`config.mk`:
```
export PLATFORM = ihp-sg13g2
export DESIGN_NAME = rom_loader
export DESIGN_NICKNAME = d
export VERILOG_FILES = /design/src/rtl/rom_loader_pkg.sv /design/src/rtl/rom_loader_rx_timeout.sv /design/src/rtl/rom_loader.sv
export SDC_FILE = /design/constraint.sdc
export NUM_CORES = 1
export LEC_CHECK = 0
export BUFFER_PORTS_ARGS = -buffer_cell sg13g2_buf_2
export CAP_MARGIN = 20
export CORE_MARGIN = 20
export CORE_UTILIZATION = 60
export CTS_CLUSTER_DIAMETER = 80
export DETAILED_ROUTE_END_ITERATION = 8
export PLACE_DENSITY = 0.83
export SETUP_SLACK_MARGIN = 0.02
export SKIP_CTS_REPAIR_TIMING = 1
export SYNTH_ARGS = -nofsm -noshare
export SYNTH_HDL_FRONTEND = slang
export SYNTH_SLANG_ARGS = --single-unit
```
`constraint.sdc`:
```
create_clock -name clk -period 6.69 [get_ports clk]
set_input_delay 0.3345 -clock clk [delete_from_list [all_inputs] [get_ports clk]]
set_output_delay 0.3345 -clock clk [all_outputs]
set_load 0.005 [all_outputs]
```
`src/rtl/rom_loader_pkg.sv`:
```
// Shared definitions for the ROM loader: frame states, default sync marker and
// frame-format constants.
package rom_loader_pkg;

  typedef enum logic [3:0] {
    StSync,
    StLenHi,
    StLenLo,
    StDataHi,
    StDataLo,
    StSumHi,
    StSumLo,
    StRun,
    StError
  } state_e;

  localparam logic [7:0] DEFAULT_SYNC_BYTE = 8'hA5;
  localparam int unsigned LEN_BITS = 16;
  localparam int unsigned SUM_BITS = 16;

  // A frame must carry at least one word and no more than the ROM holds.
  function automatic logic len_valid(input logic [LEN_BITS-1:0] len,
                                     input int unsigned addr_width);
    return (len != '0) && (32'(len) <= (32'd1 << addr_width));
  endfunction

  function automatic logic in_frame(input state_e st);
    return st inside {StLenHi, StLenLo, StDataHi, StDataLo, StSumHi, StSumLo};
  endfunction

endpackage

```
`src/rtl/rom_loader_rx_timeout.sv`:
```
// Inter-byte watchdog: counts idle cycles while enabled and flags expiry on the
// cycle that would reach TIMEOUT_CYCLES. TIMEOUT_CYCLES of 0 disables it.
module rom_loader_rx_timeout #(
  parameter int unsigned TIMEOUT_CYCLES = 1000000
) (
  input  logic clk,
  input  logic reset,
  input  logic clear,
  input  logic enable,
  output logic expired
);

  localparam int unsigned CNT_W = (TIMEOUT_CYCLES > 1) ? $clog2(TIMEOUT_CYCLES) : 1;
  localparam int unsigned LAST  = (TIMEOUT_CYCLES > 0) ? TIMEOUT_CYCLES - 1 : 0;

  logic [CNT_W-1:0] count;

  assign expired = (TIMEOUT_CYCLES != 0) && enable && !clear && (count == CNT_W'(LAST));

  always_ff @(posedge clk or posedge reset) begin
    if (reset) begin
      count <= '0;
    end else if (clear || !enable || expired) begin
      count <= '0;
    end else begin
      count <= count + 1'b1;
    end
  end

endmodule

```
`src/rtl/rom_loader.sv`:
```
// Writes a framed, checksummed byte stream into the instruction ROM and holds
// the CPU in reset until a complete frame has verified.
module rom_loader
  import rom_loader_pkg::*;
#(
  parameter int unsigned ADDR_WIDTH     = 12,
  parameter logic [7:0]  SYNC_BYTE      = DEFAULT_SYNC_BYTE,
  parameter int unsigned TIMEOUT_CYCLES = 1000000
) (
  input  logic                  clk,
  input  logic                  reset,
  input  logic                  rx_valid,
  input  logic [7:0]            rx_data,
  output logic                  rom_we,
  output logic [ADDR_WIDTH-1:0] rom_addr,
  output logic [15:0]           rom_wdata,
  output logic                  cpu_reset,
  output logic                  loaded,
  output logic                  error,
  output logic [ADDR_WIDTH:0]   words_loaded
);

  state_e              state;
  logic [LEN_BITS-1:0] length;
  logic [SUM_BITS-1:0] checksum;
  logic [7:0]          len_hi;
  logic [7:0]          hi_byte;
  logic                timeout;

  rom_loader_rx_timeout #(
    .TIMEOUT_CYCLES(TIMEOUT_CYCLES)
  ) u_rx_timeout (
    .clk    (clk),
    .reset  (reset),
    .clear  (rx_valid),
    .enable (in_frame(state)),
    .expired(timeout)
  );

  always_ff @(posedge clk or posedge reset) begin
    if (reset) begin
      state        <= StSync;
      rom_we       <= 1'b0;
      rom_addr     <= '0;
      rom_wdata    <= '0;
      cpu_reset    <= 1'b1;
      loaded       <= 1'b0;
      error        <= 1'b0;
      words_loaded <= '0;
      length       <= '0;
      checksum     <= '0;
      len_hi       <= '0;
      hi_byte      <= '0;
    end else begin
      rom_we <= 1'b0;
      // Bookkeeping trails the write pulse by one cycle; bytes are spaced so
      // this never collides with the next frame's sync clear.
      if (rom_we) begin
        rom_addr     <= rom_addr + 1'b1;
        checksum     <= checksum + rom_wdata;
        words_loaded <= words_loaded + 1'b1;
      end
      if (rx_valid) begin
        unique case (state)
          StSync, StRun, StError: begin
            if (rx_data == SYNC_BYTE) begin
              state        <= StLenHi;
              checksum     <= '0;
              words_loaded <= '0;
              rom_addr     <= '0;
              error        <= 1'b0;
              cpu_reset    <= 1'b1;
              loaded       <= 1'b0;
            end
          end
          StLenHi: begin
            len_hi <= rx_data;
            state  <= StLenLo;
          end
          StLenLo: begin
            if (len_valid({len_hi, rx_data}, ADDR_WIDTH)) begin
              length <= {len_hi, rx_data};
              state  <= StDataHi;
            end else begin
              state     <= StError;
              error     <= 1'b1;
              cpu_reset <= 1'b1;
              loaded    <= 1'b0;
            end
          end
          StDataHi: begin
            hi_byte <= rx_data;
            state   <= StDataLo;
          end
          StDataLo: begin
            rom_we    <= 1'b1;
            rom_wdata <= {hi_byte, rx_data};
            state     <= (LEN_BITS'(words_loaded) + 1'b1 == length) ? StSumHi : StDataHi;
          end
          StSumHi: begin
            hi_byte <= rx_data;
            state   <= StSumLo;
          end
          StSumLo: begin
            if ({hi_byte, rx_data} == checksum) begin
              state     <= StRun;
              cpu_reset <= 1'b0;
              loaded    <= 1'b1;
            end else begin
              state     <= StError;
              error     <= 1'b1;
              cpu_reset <= 1'b1;
              loaded    <= 1'b0;
            end
          end
          default: state <= StSync;
        endcase
      end else if (timeout) begin
        state     <= StError;
        error     <= 1'b1;
        cpu_reset <= 1'b1;
        loaded    <= 1'b0;
      end
    end
  end

endmodule

```
==> results of run 1 <==
[placed cells by master, fill, tap and decap left out]
cell type and count:
nor3_2 3, buf_1 42, mux2_1 48, nand3b_1 1, nor2_1 89, xnor2_1 45, buf_8 33, and3_2 5
nand2b_1 4, and2_1 10, nand2_1 54, nand4_1 10, and2_2 1, nor4_2 1, a221oi_1 6, or3_1 1
a21oi_1 23, nand3_1 27, buf_2 55, dfrbpq_1 117, buf_16 16, a21oi_2 2, nor3_1 12, xor2_1 48
a22oi_1 8, nor4_1 18, o21ai_1 24, and4_1 3, and3_1 3, inv_1 43, or4_1 3, nor2_2 1
or2_1 5, a21o_1 5, nor2b_1 10
[Yosys cell counts (2+ instances only)]
master | count | area [um^2]
nor4_1 | 18 | 196
nand2_1 | 54 | 392
nor2_1 | 89 | 646
and4_1 | 3 | 43.5
xnor2_1 | 45 | 653
and3_2 | 5 | 63.5
a21o_1 | 5 | 63.5
o21ai_1 | 24 | 218
nand3_1 | 27 | 245
nor3_2 | 3 | 49.0
inv_1 | 32 | 174
or2_1 | 5 | 45.4
buf_4 | 2 | 29.0
a221oi_1 | 6 | 87.1
nor2b_1 | 10 | 90.7
a22oi_1 | 8 | 86.8
buf_1 | 31 | 225
nand4_1 | 10 | 109
nand2b_1 | 4 | 36.3
and2_1 | 10 | 90.7
buf_2 | 7 | 63.5
a21oi_1 | 23 | 209
xor2_1 | 48 | 697
dfrbpq_1 | 117 | 5730
a21oi_2 | 2 | 29.0
mux2_1 | 48 | 871
nor3_1 | 12 | 109
and3_1 | 3 | 38.1
or4_1 | 3 | 43.5
buf_8 | 6 | 142
[flip-flops by register name, summed over array words and instances (netlist names)]
name / cells
u_rx_timeout.count: 20
checksum: 16
length: 16
rom_wdata: 16
words_loaded: 13
rom_addr: 12
hi_byte: 8
len_hi: 8
state: 4
cpu_reset: 1
error: 1
loaded: 1
rom_we: 1
[metrics by stage]
stage                     hold slack (ps)  util, %  setup WS (ps)  instances  total power, mW
after floorplan                       255        -           4140        666             1.91
after global placement                265     63.0           4360        716             2.04
after detailed placement              268     63.0           4250        716             2.08
after CTS                             206     71.3           4360        776             3.09
after global routing                  192     71.3           4140        776             3.22
final                                 217     71.3           4310        776             3.10
[worst register-to-register path, stage delays in order, from the launching register on]
cell and delay (ps):
dfrbpq_1 220, buf_1 170, nor2_1 120, o21ai_1 110
o21ai_1 130, a22oi_1 140, a22oi_1 100, nor4_2 300
a22oi_1 300, a221oi_1 250, nor3_2 90, mux2_1 160
mux2_1 170
[worst paths after layout]
path                              start           end  slack (ps)  cells past startpoint
max                        rom_wdata[7]  checksum[15]        4310                     12
min                          rx_data[2]  rom_wdata[2]         220                      3
max reg2reg                rom_wdata[7]  checksum[15]        4310                     12
min reg2reg                  length[14]    length[14]         270                      1
max in group asynchronous         reset      state[0]        5440                      6
min in group asynchronous         reset    length[13]         290                      2
[where the power goes]
part | total [mW] | switching (mW) | internal [mW]
Combinational | 0.688 | 0.358 | 0.330
Sequential | 1.42 | 0.181 | 1.24
Clock | 0.991 | 0.278 | 0.712
Total | 3.10 | 0.817 | 2.28
[layout make-up]
cell class	count	area, um^2
clock buffer	49	1500
clock inverter	11	59.9
fill	771	5420
inverter	32	174
multi-input combinational	470	5180
sequential	117	5730
timing repair buffer	97	804
[kinds of logic after synthesis]
| kind of cell | count (synthesis) |
|---|---|
| flops | 117 |
| xor+xnor | 93 |
| simple gates | 261 |
| buf+inv | 79 |
| mux | 48 |
| compound gates | 68 |
[layer usage]
metal   up-vias  wire [um]  global-route usage, %
Metal1     2546          -                      -
Metal2     2418      11800                   25.5
Metal3      200       9430                   14.4
Metal4        0       1050                  0.157
Metal5        -          0                      0
==> impl_results.md, run 1 <==
- Outcome: complete, but fails checks
- Failing checks: max-fanout violations
- Die W: 179 um
- Critical path's slowest cell: nor4_2
- Min Tclk post-route: about 2400 ps
- Vias in the first global route: 5165
- LEAKAGE: ~450 nW
- Worst Setup End Kind: register
- Ys flop type: dfrbpq_1
- First-pass GRT wire length: 35500 um
- Largest family of logic cells by synthesized area: simple AND/OR/NAND/NOR gates
- Skew-Pair Late Insertion Delay: 370 ps
- Core region area: 0.0189 mm^2
- Setup_tns: 0 ps
- Crit path cell chain: buf_1 -> nor2_1 -> o21ai_1 -> o21ai_1 -> a22oi_1 -> a22oi_1 -> nor4_2 -> a22oi_1 -> a221oi_1 -> nor3_2 -> mux2_1 -> mux2_1
- Num ports: 56
- Synth cell types: 36
- Drt wl/cell: 28.7 um
- Synth Warn #: 1
- CP Launch Type: register
- Gp weighted congestion: 0.496
- Crit Path Category: register to register
- Mux contribution to synthesized area: 7.51%
- Cell family with most CP delay: compound AO/OA/AOI/OAI gates
- Largest net degree at the start of global routing: 17
- Slew Viols, Final: 0
- Initial antenna violation count: 0
- Post-DP HPWL: 15700 um
- Max Freq: ~0.42 GHz
- Site Rows: 36
- Fin nets: 778
- Critical Path RT: 6940 ps
- First DRT Iteration DRCs: 392
- Max-Slew Margin vs Limit: about 71%
- Syn Inst Count: 666
- Initial Util: 61.4%
- Simple-Gate Fraction of Synth Area: 19.6%
- Xor/xnor share of the synthesized area: 11.6%
- Tcrit/Tclk final: 35.5%
- Remaining Overflow, GRT: 0
- First-pass DRT Iterations: 4
- Residual DRC: 0
- PwrDens: 230 mW/mm^2
- Worst-Margin Slew: 722 ps
- Cell area after placement: 0.0119 mm^2
- Syn avg cell area: 17.4 um^2
- Crit-path max FO: 7
- Via count: 5164
- Compound-Gate Fraction of Synth Area: under 10%
- Maximum vdd ir drop: 2590 uV
- CTS buffer count: 49
- Share of post-route cells with drive strength above 1: 15.1%
- Worst path max stage delay: 300 ps
- Max-Cap Viols: 0
- PortBufs: 55
- CTS tree: done
- H-tree depth: 5
- CP Data Arrival Time: 2620 ps
- Worst-case clock buffer depth: 3
- Unrepaired setup endpoints after global routing: no
- Final setup violation count: 0
- Chip height: 179 um
- CTS root buf: buf_8
- Area delta synth->final: 16.1%
- Pins over their fanout limit: 1
- Clk slew on worst S/H paths: 20 ps
- DRT Wirelength: 22300 um
- Fin area: 0.0135 mm^2
- Hold Fails Final Rpt: 0
- Die Area: 0.0320 mm^2
- Syn_nets: 677
- Crit path top cell by count: a22oi_1
- Hold Path Class: primary input to register
- DRT antenna net count: 0
- All-Layer GR Usage: 9.71%
- Post-DR vias/cell: 6.65
- TritonCTS Sinks: 117
- Post-Synthesis Cell Area: 0.0116 mm^2
- N_diodes: 0
- Register bit total from synthesis: about 120
- Skew final: about 8.3 ps
- Num tapcells: 0
- Register area share after synthesis: 49.5%
- Buf+Inv Stages, Crit Path: 1
Power figures use the tool's default switching activity.
==> inputs of run 2 (changes only) <==
--- a/config.mk
+++ b/config.mk
@@ -8,10 +8,10 @@
 export BUFFER_PORTS_ARGS = -buffer_cell sg13g2_buf_2
 export CAP_MARGIN = 20
 export CORE_MARGIN = 20
-export CORE_UTILIZATION = 60
+export CORE_UTILIZATION = 54
 export CTS_CLUSTER_DIAMETER = 80
 export DETAILED_ROUTE_END_ITERATION = 8
-export PLACE_DENSITY = 0.83
+export PLACE_DENSITY = 0.79
 export SETUP_SLACK_MARGIN = 0.02
 export SKIP_CTS_REPAIR_TIMING = 1
 export SYNTH_ARGS = -nofsm -noshare
==> constraint.sdc (replaced) <==
create_clock -name clk -period 2.09 [get_ports clk]
set_input_delay 0.1045 -clock clk [delete_from_list [all_inputs] [get_ports clk]]
set_output_delay 0.1045 -clock clk [all_outputs]
set_load 0.005 [all_outputs]
==> run 2 against run 1 <==
  * Largest cell class unchanged
  * Global-route usage shrank 1.2 points
  * Sequential share of layout area shrank 0.99 points
  * Final cell count is 4.1% higher
  * The run ends with max-fanout violations, negative setup slack unresolved
  * Sequential power increased to 3.1 times the previous value
==> impl_results.md, run 2 (synthesis gave the netlist of run 1 again) <==
- Crit Path Category: register to register
- Reg2Reg Capture Point: checksum[14]
- N_diodes: 0 (unchanged)
- Via count: 5093 (-1.4%)
- Setup_tns: -78.4 ps (-78.4 ps)
- Clk slew on worst S/H paths: 20 ps (about the same)
- Worst-case clock buffer depth: 3 (unchanged)
- Max-Slew Margin vs Limit: 67.3% (-3.9 points)
- Commonest non-fill, non-tap cells in the layout: dfrbpq_1 (114), nor2_1 (89), buf_2 (63)
- CP Data Arrival Time: 2380 ps (-240 ps)
- Share of post-route cells with drive strength above 1: 16.6% (+1.5 points)
- FILL cells: 991 (+29%)
- Fin nets: 810 (+4.1%)
- CP Launch Type: register
- Hold Path Class: primary input to register
- First-pass GRT wire length: 34200 um (-3.7%)
- Most common cell after layout, fill and taps aside: dfrbpq_1
- PortBufs: 55 (unchanged)
- Failing checks: max-fanout violations, negative setup slack
- TritonCTS Sinks: 117 (unchanged)
- PwrDens: 722 mW/mm^2 (+210%)
- Min Tclk post-route: 2140 ps (-237 ps)
- Num tapcells: 0 (unchanged)
- Largest net degree at the start of global routing: 17 (unchanged)
- Hold Fails Final Rpt: 0 (unchanged)
- Worst Setup End Kind: register
- Skew final: 14.4 ps (+6.11 ps)
- Final Hold Slack: 29.9 ps (-187 ps)
- Skew-Pair Late Insertion Delay: 370 ps (about the same)
- Min setup slack post-route: -49.4 ps (-4360 ps)
- Crit-path max FO: 6 (-1)
- Initial antenna violation count: 0 (unchanged)
- First-pass DRT Iterations: 4 (unchanged)
- Drt wl/cell: 27.0 um (-6.0%)
- Max-Cap Viols: 0 (unchanged)
- Worst-Margin Slew: 819 ps (+97.2 ps)
- Total power: 9.95 mW (+220%)
- Cell area after placement: 0.0120 mm^2 (+1.1%)
- CP startpoint: rom_wdata[1]
- Initial Util: 55.3% (-6.1 points)
- Register-to-register setup slack: -50 ps (-4360 ps)
- DRT antenna net count: 0 (unchanged)
- Num ports: 56 (unchanged)
- Unrepaired setup endpoints after global routing: yes
- Maximum vdd ir drop: 7350 uV (+180%)
- Dpl cells: 731 (+2.1%)
- CTS buffer count: 49 (unchanged)
- Site Rows: 38 (+5.6%)
- Gp weighted congestion: 0.504 (+1.7%)
- Most flops, register: u_rx_timeout.count
- Post-DR vias/cell: 6.30 (-5.3%)
- Vias in the first global route: 5153 (-0.23%)
- Non-Filler Instances: 808 (+4.1%)
- Depth of the worst register-to-register path: 15 (+3)
- Fin area: 0.0138 mm^2 (+2.5%)
- CP endpoint: checksum[14]
- Layout Utilization: 65.8% (-5.5 points)
- LEAKAGE: 552 nW (+22%)
- Setup WS pre-CTS: -26.9 ps (-4280 ps)
- Chip height: 187 um (+4.2%)
- Post-DP HPWL: 15200 um (-2.9%)
- Area delta synth->final: 18.9%
- Core region area: 0.0210 mm^2 (+11%)
- Slew Viols, Final: 0 (unchanged)
- CTS tree: done
- Residual DRC: 0 (unchanged)
- Tcrit/Tclk final: 102% (+67 points)
- First DRT Iteration DRCs: 329 (-16%)
- Outcome: complete, but fails checks
- CTS root buf: buf_8
- Max Freq: 0.467 GHz (+11%)
- Final setup violation count: 2 (+2)
- Max reg flops: 20 (unchanged)
- Remaining Overflow, GRT: 0 (unchanged)
- Critical Path RT: 2330 ps (-4610 ps)
- DRT Wirelength: 21800 um (-2.2%)
- H-tree depth: 5 (unchanged)
- All-Layer GR Usage: 8.54% (-1.2 points)
- R2r startpoint: rom_wdata[1]
- Pins over their fanout limit: 1 (unchanged)
- Die W: 187 um (+4.2%)
- Die Area: 0.0348 mm^2 (+8.6%)
==> run 2: layout make-up <==
class	count	area [um^2]	area share [%]
Clock inverter	11	59.9	0.434
Inverter	32	176	1.28
Sequential cell	117	5740	41.6
Clock buffer	49	1500	10.9
Timing Repair Buffer	129	1100	8.00
Multi-Input combinational cell	470	5210	37.8
==> run 2: power by group <==
part	internal (mW)	total, mW	switching, mW
combinational	1.13	2.33	1.20
sequential	3.97	4.46	0.484
clock	2.28	3.17	0.886
total	7.38	9.95	2.57
==> run 2: how the worst min path moves through the flow <==
| stage | cells after the start | start | end |
|---|---|---|---|
| 2_1_floorplan | 1 | length[14] | length[14] |
| 3_3_place_gp | 1 | length[14] | length[14] |
| 3_5_place_dp | 1 | length[15] | length[15] |
| 4_1_cts | 2 | reset | len_hi[3] |
| 5_1_grt | 2 | rx_data[4] | length[4] |
| 6_report | 2 | rx_data[6] | len_hi[6] |
==> run 2: layer usage <==
layer	track usage (%)	wire, um	vias to the layer above
Metal1	-	-	2594
Metal2	22.1	12200	2364
Metal3	13.0	9010	133
Metal4	0.0915	571	2
Metal5	0	32	-
==> run 2: worst max-delay path, stage by stage (launching register included) <==
cell	delay [ps]
dfrbpq_2	200
a22oi_1	170
o21ai_1	130
a221oi_1	150
buf_2	120
a21oi_2	90
nor4_2	140
nor4_2	80
buf_2	110
a22oi_1	110
buf_2	130
buf_1	80
a21oi_1	70
o21ai_1	120
mux2_1	190
mux2_1	130
==> inputs of run 3 (changes only) <==
--- a/config.mk
+++ b/config.mk
@@ -8,10 +8,10 @@
 export BUFFER_PORTS_ARGS = -buffer_cell sg13g2_buf_2
 export CAP_MARGIN = 20
 export CORE_MARGIN = 20
-export CORE_UTILIZATION = 54
+export CORE_UTILIZATION = 60
 export CTS_CLUSTER_DIAMETER = 80
 export DETAILED_ROUTE_END_ITERATION = 8
-export PLACE_DENSITY = 0.79
+export PLACE_DENSITY = 0.83
 export SETUP_SLACK_MARGIN = 0.02
 export SKIP_CTS_REPAIR_TIMING = 1
 export SYNTH_ARGS = -nofsm -noshare
==> constraint.sdc (replaced) <==
create_clock -name clk -period 2.6 [get_ports clk]
set_input_delay 0.13 -clock clk [delete_from_list [all_inputs] [get_ports clk]]
set_output_delay 0.13 -clock clk [all_outputs]
set_load 0.005 [all_outputs]
==> run 3 against run 2 <==
  * The flow finishes with violations (max-fanout violations)
  * Maximum frequency is 4.0% lower
  * Critical path depth is 4 lower
  * Clock power is 19% lower
  * Worst hold slack worse by 7.3 ps
  * Final cell count is 3.7% lower
  * Clock skew is 2.5 ps lower
  * Via count is 0.41% higher
  * Sequential share of layout area is 0.92 points higher
  * Design area is 2.3% lower
  * Global-route usage is 0.76 points higher
  * Utilization is 5.6 points higher
  * Critical path type unchanged
==> impl_results.md, run 3 (synthesis gave the netlist of run 1 again) <==
- Worst-Margin Slew: 718 ps (-101 ps)
- Share of post-route cells with drive strength above 1: 15.4% (-1.2 points)
- P_int: 5.87 mW (-20%)
- All-Layer GR Usage: 9.30% (+0.76 points)
- Critical Path RT: 2850 ps (+520 ps)
- Most common cell after layout, fill and taps aside: dfrbpq_1
- DRT Wirelength: 21600 um (-0.94%)
- Metal3 Wirelength: 8970 um (-0.47%)
- Die W: 179 um (-4.0%)
- R2r startpoint: rom_wdata[1]
- Pins over their fanout limit: 1 (unchanged)
- Layout Utilization: 71.4% (+5.6 points)
- DRT antenna net count: 0 (unchanged)
- Critical path's slowest cell: nor4_1
- Worst-case clock buffer depth: 3 (unchanged)
- Crit Path Category: register to register
- Depth of the worst register-to-register path: 11 (-4)
- Max-Slew Margin vs Limit: 71.4% (+4.0 points)
- CTS buffer count: 49 (unchanged)
- Most flops, register: u_rx_timeout.count
- First-pass DRT Iterations: 4 (unchanged)
- Num tapcells: 0 (unchanged)
- Vias in the first global route: 5046 (-2.1%)
- WP depth: 11 (-4)
- Sw frac: 25.9% (+0.073 points)
- Max Freq: 0.449 GHz (-4.0%)
- Max reg flops: 20 (unchanged)
- Chip height: 179 um (-4.0%)
- Uppermost layer routed: Metal5
- Max-Cap Viols: 0 (unchanged)
- Area delta synth->final: 16.2%
- TritonCTS Sinks: 117 (unchanged)
- Site Rows: 36 (-5.3%)
- Crit-path max FO: 6 (unchanged)
- Die Area: 0.0320 mm^2 (-7.9%)
- Residual DRC: 0 (unchanged)
- CTS root buf: buf_8
- Dpl cells: 718 (-1.8%)
- Slew Viols, Final: 0 (unchanged)
- Non-Filler Instances: 778 (-3.7%)
- Hold Path Class: primary input to register
- Register-to-register setup slack: 370 ps (+420 ps)
- Initial antenna violation count: 0 (unchanged)
- First-pass GRT wire length: 33900 um (-0.80%)
- H-tree depth: 5 (unchanged)
- N_diodes: 0 (unchanged)
- Buf+Inv Stages, Crit Path: 0 (-4)
- Skew final: 11.9 ps (-2.52 ps)
- PortBufs: 55 (unchanged)
- CP startpoint: rom_wdata[1]
- Setup_tns: 0 ps (+78.4 ps)
- Tcrit/Tclk final: 85.7% (-17 points)
- Fin nets: 780 (-3.7%)
- HP Start: rx_data[2]
- Combinational share of power: 22.2% (-1.2 points)
- Post-DP HPWL: 14800 um (-3.1%)
- First DRT Iteration DRCs: 322 (-2.1%)
- Failing checks: max-fanout violations
- FILL cells: 776 (-22%)
- PwrDens: 588 mW/mm^2 (-19%)
- Min Tclk post-route: 2230 ps (+88.5 ps)
- Commonest non-fill, non-tap cells in the layout: dfrbpq_1 (117), nor2_1 (89), buf_2 (58)
- Drt wl/cell: 27.7 um (+2.9%)
- Total power: 7.92 mW (-20%)
- Core region area: 0.0189 mm^2 (-9.9%)
- Post-DR vias/cell: 6.57 (+4.3%)
- Clk slew on worst S/H paths: 20 ps (about the same)
- Maximum vdd ir drop: 5480 uV (-25%)
- Largest net degree at the start of global routing: 17 (unchanged)
- Hold Fails Final Rpt: 0 (unchanged)
- Cell family with most CP delay: compound AO/OA/AOI/OAI gates
- Final setup violation count: 0 (-2)
- CP Data Arrival Time: 2480 ps (+100 ps)
- Unrepaired setup endpoints after global routing: no
- Part of the power in registers: 45.5% (+0.7 points)
- Worst hold path cell count: 3 (+1)
- Hold Path Sink: rom_wdata[2]
- Worst Setup End Kind: register
- Outcome: complete, but fails checks
- Worst path max stage delay: 240 ps (+40 ps)
- Metal4 routed WL: 836 um (+46%)
- Routed Metal2 length: 11700 um (-3.9%)
- Initial Util: 61.4% (+6.1 points)
- Crit path cell chain: a22oi_1 -> o21ai_1 -> a221oi_1 -> a21oi_2 -> nor4_1 -> nor4_2 -> a22oi_1 -> a221oi_1 -> nor3_2 -> mux2_1 -> mux2_1
- CTS tree: done
- LEAKAGE: 451 nW (-18%)
- Num ports: 56 (unchanged)
- Remaining Overflow, GRT: 0 (unchanged)
- CP Launch Type: register
- Switching power: 2.05 mW (-20%)
- Gp weighted congestion: 0.498 (-1.3%)
- Skew-Pair Late Insertion Delay: 370 ps (about the same)
- Reg2Reg Capture Point: checksum[15]
- Via count: 5114 (+0.41%)
- Clk network pwr share: 32.3% (+0.5 points)
==> run 3: cell type report <==
class	count	area, um^2	area share (%)
repair buffers	99	824	6.11
inverters	32	174	1.29
multi-input cells	470	5180	38.4
clock inverters	11	59.9	0.444
flip-flops and latches	117	5730	42.5
clock buffers	49	1500	11.2
==> run 3: routing by layer <==
| layer | up-vias | global-route usage, % |
|---|---|---|
| Metal5 | - | 0 |
| Metal4 | 10 | 0.129 |
| Metal3 | 170 | 13.7 |
| Metal2 | 2393 | 24.7 |
| Metal1 | 2541 | - |
==> run 3: stage by stage <==
stage	setup slack, ps	hold slack (ps)	cell area, um^2
after floorplan	257	255	11600
after global placement	630	265	11900
after detailed placement	525	266	11900
after CTS	439	12.8	13500
after global routing	209	22.4	13500
final	372	22.6	13500
==> run 3: how the worst max path moves through the flow <==
stage / to
finish: checksum[15]
global route: checksum[15]
CTS: checksum[15]
detailed placement: checksum[15]
global placement: checksum[15]
floorplan: checksum[0]
==> run 3: worst reg2reg max path: stages (launching register included) <==
cell and delay, ps:
dfrbpq_1 220, a22oi_1 230, o21ai_1 130, a221oi_1 230, a21oi_2 130, nor4_1 240, nor4_2 120, a22oi_1 230
a221oi_1 150, nor3_2 120, mux2_1 180, mux2_1 130
==> run 3: power groups by stage <==
stage                     Clock (mW)  Sequential, mW  Combinational (mW)
after floorplan                    0            3.48                1.42
after global placement             0            3.57                1.63
after detailed placement           0            3.61                1.70
after CTS                       2.57            3.60                1.75
after global routing            2.66            3.66                1.92
final                           2.56            3.60                1.76
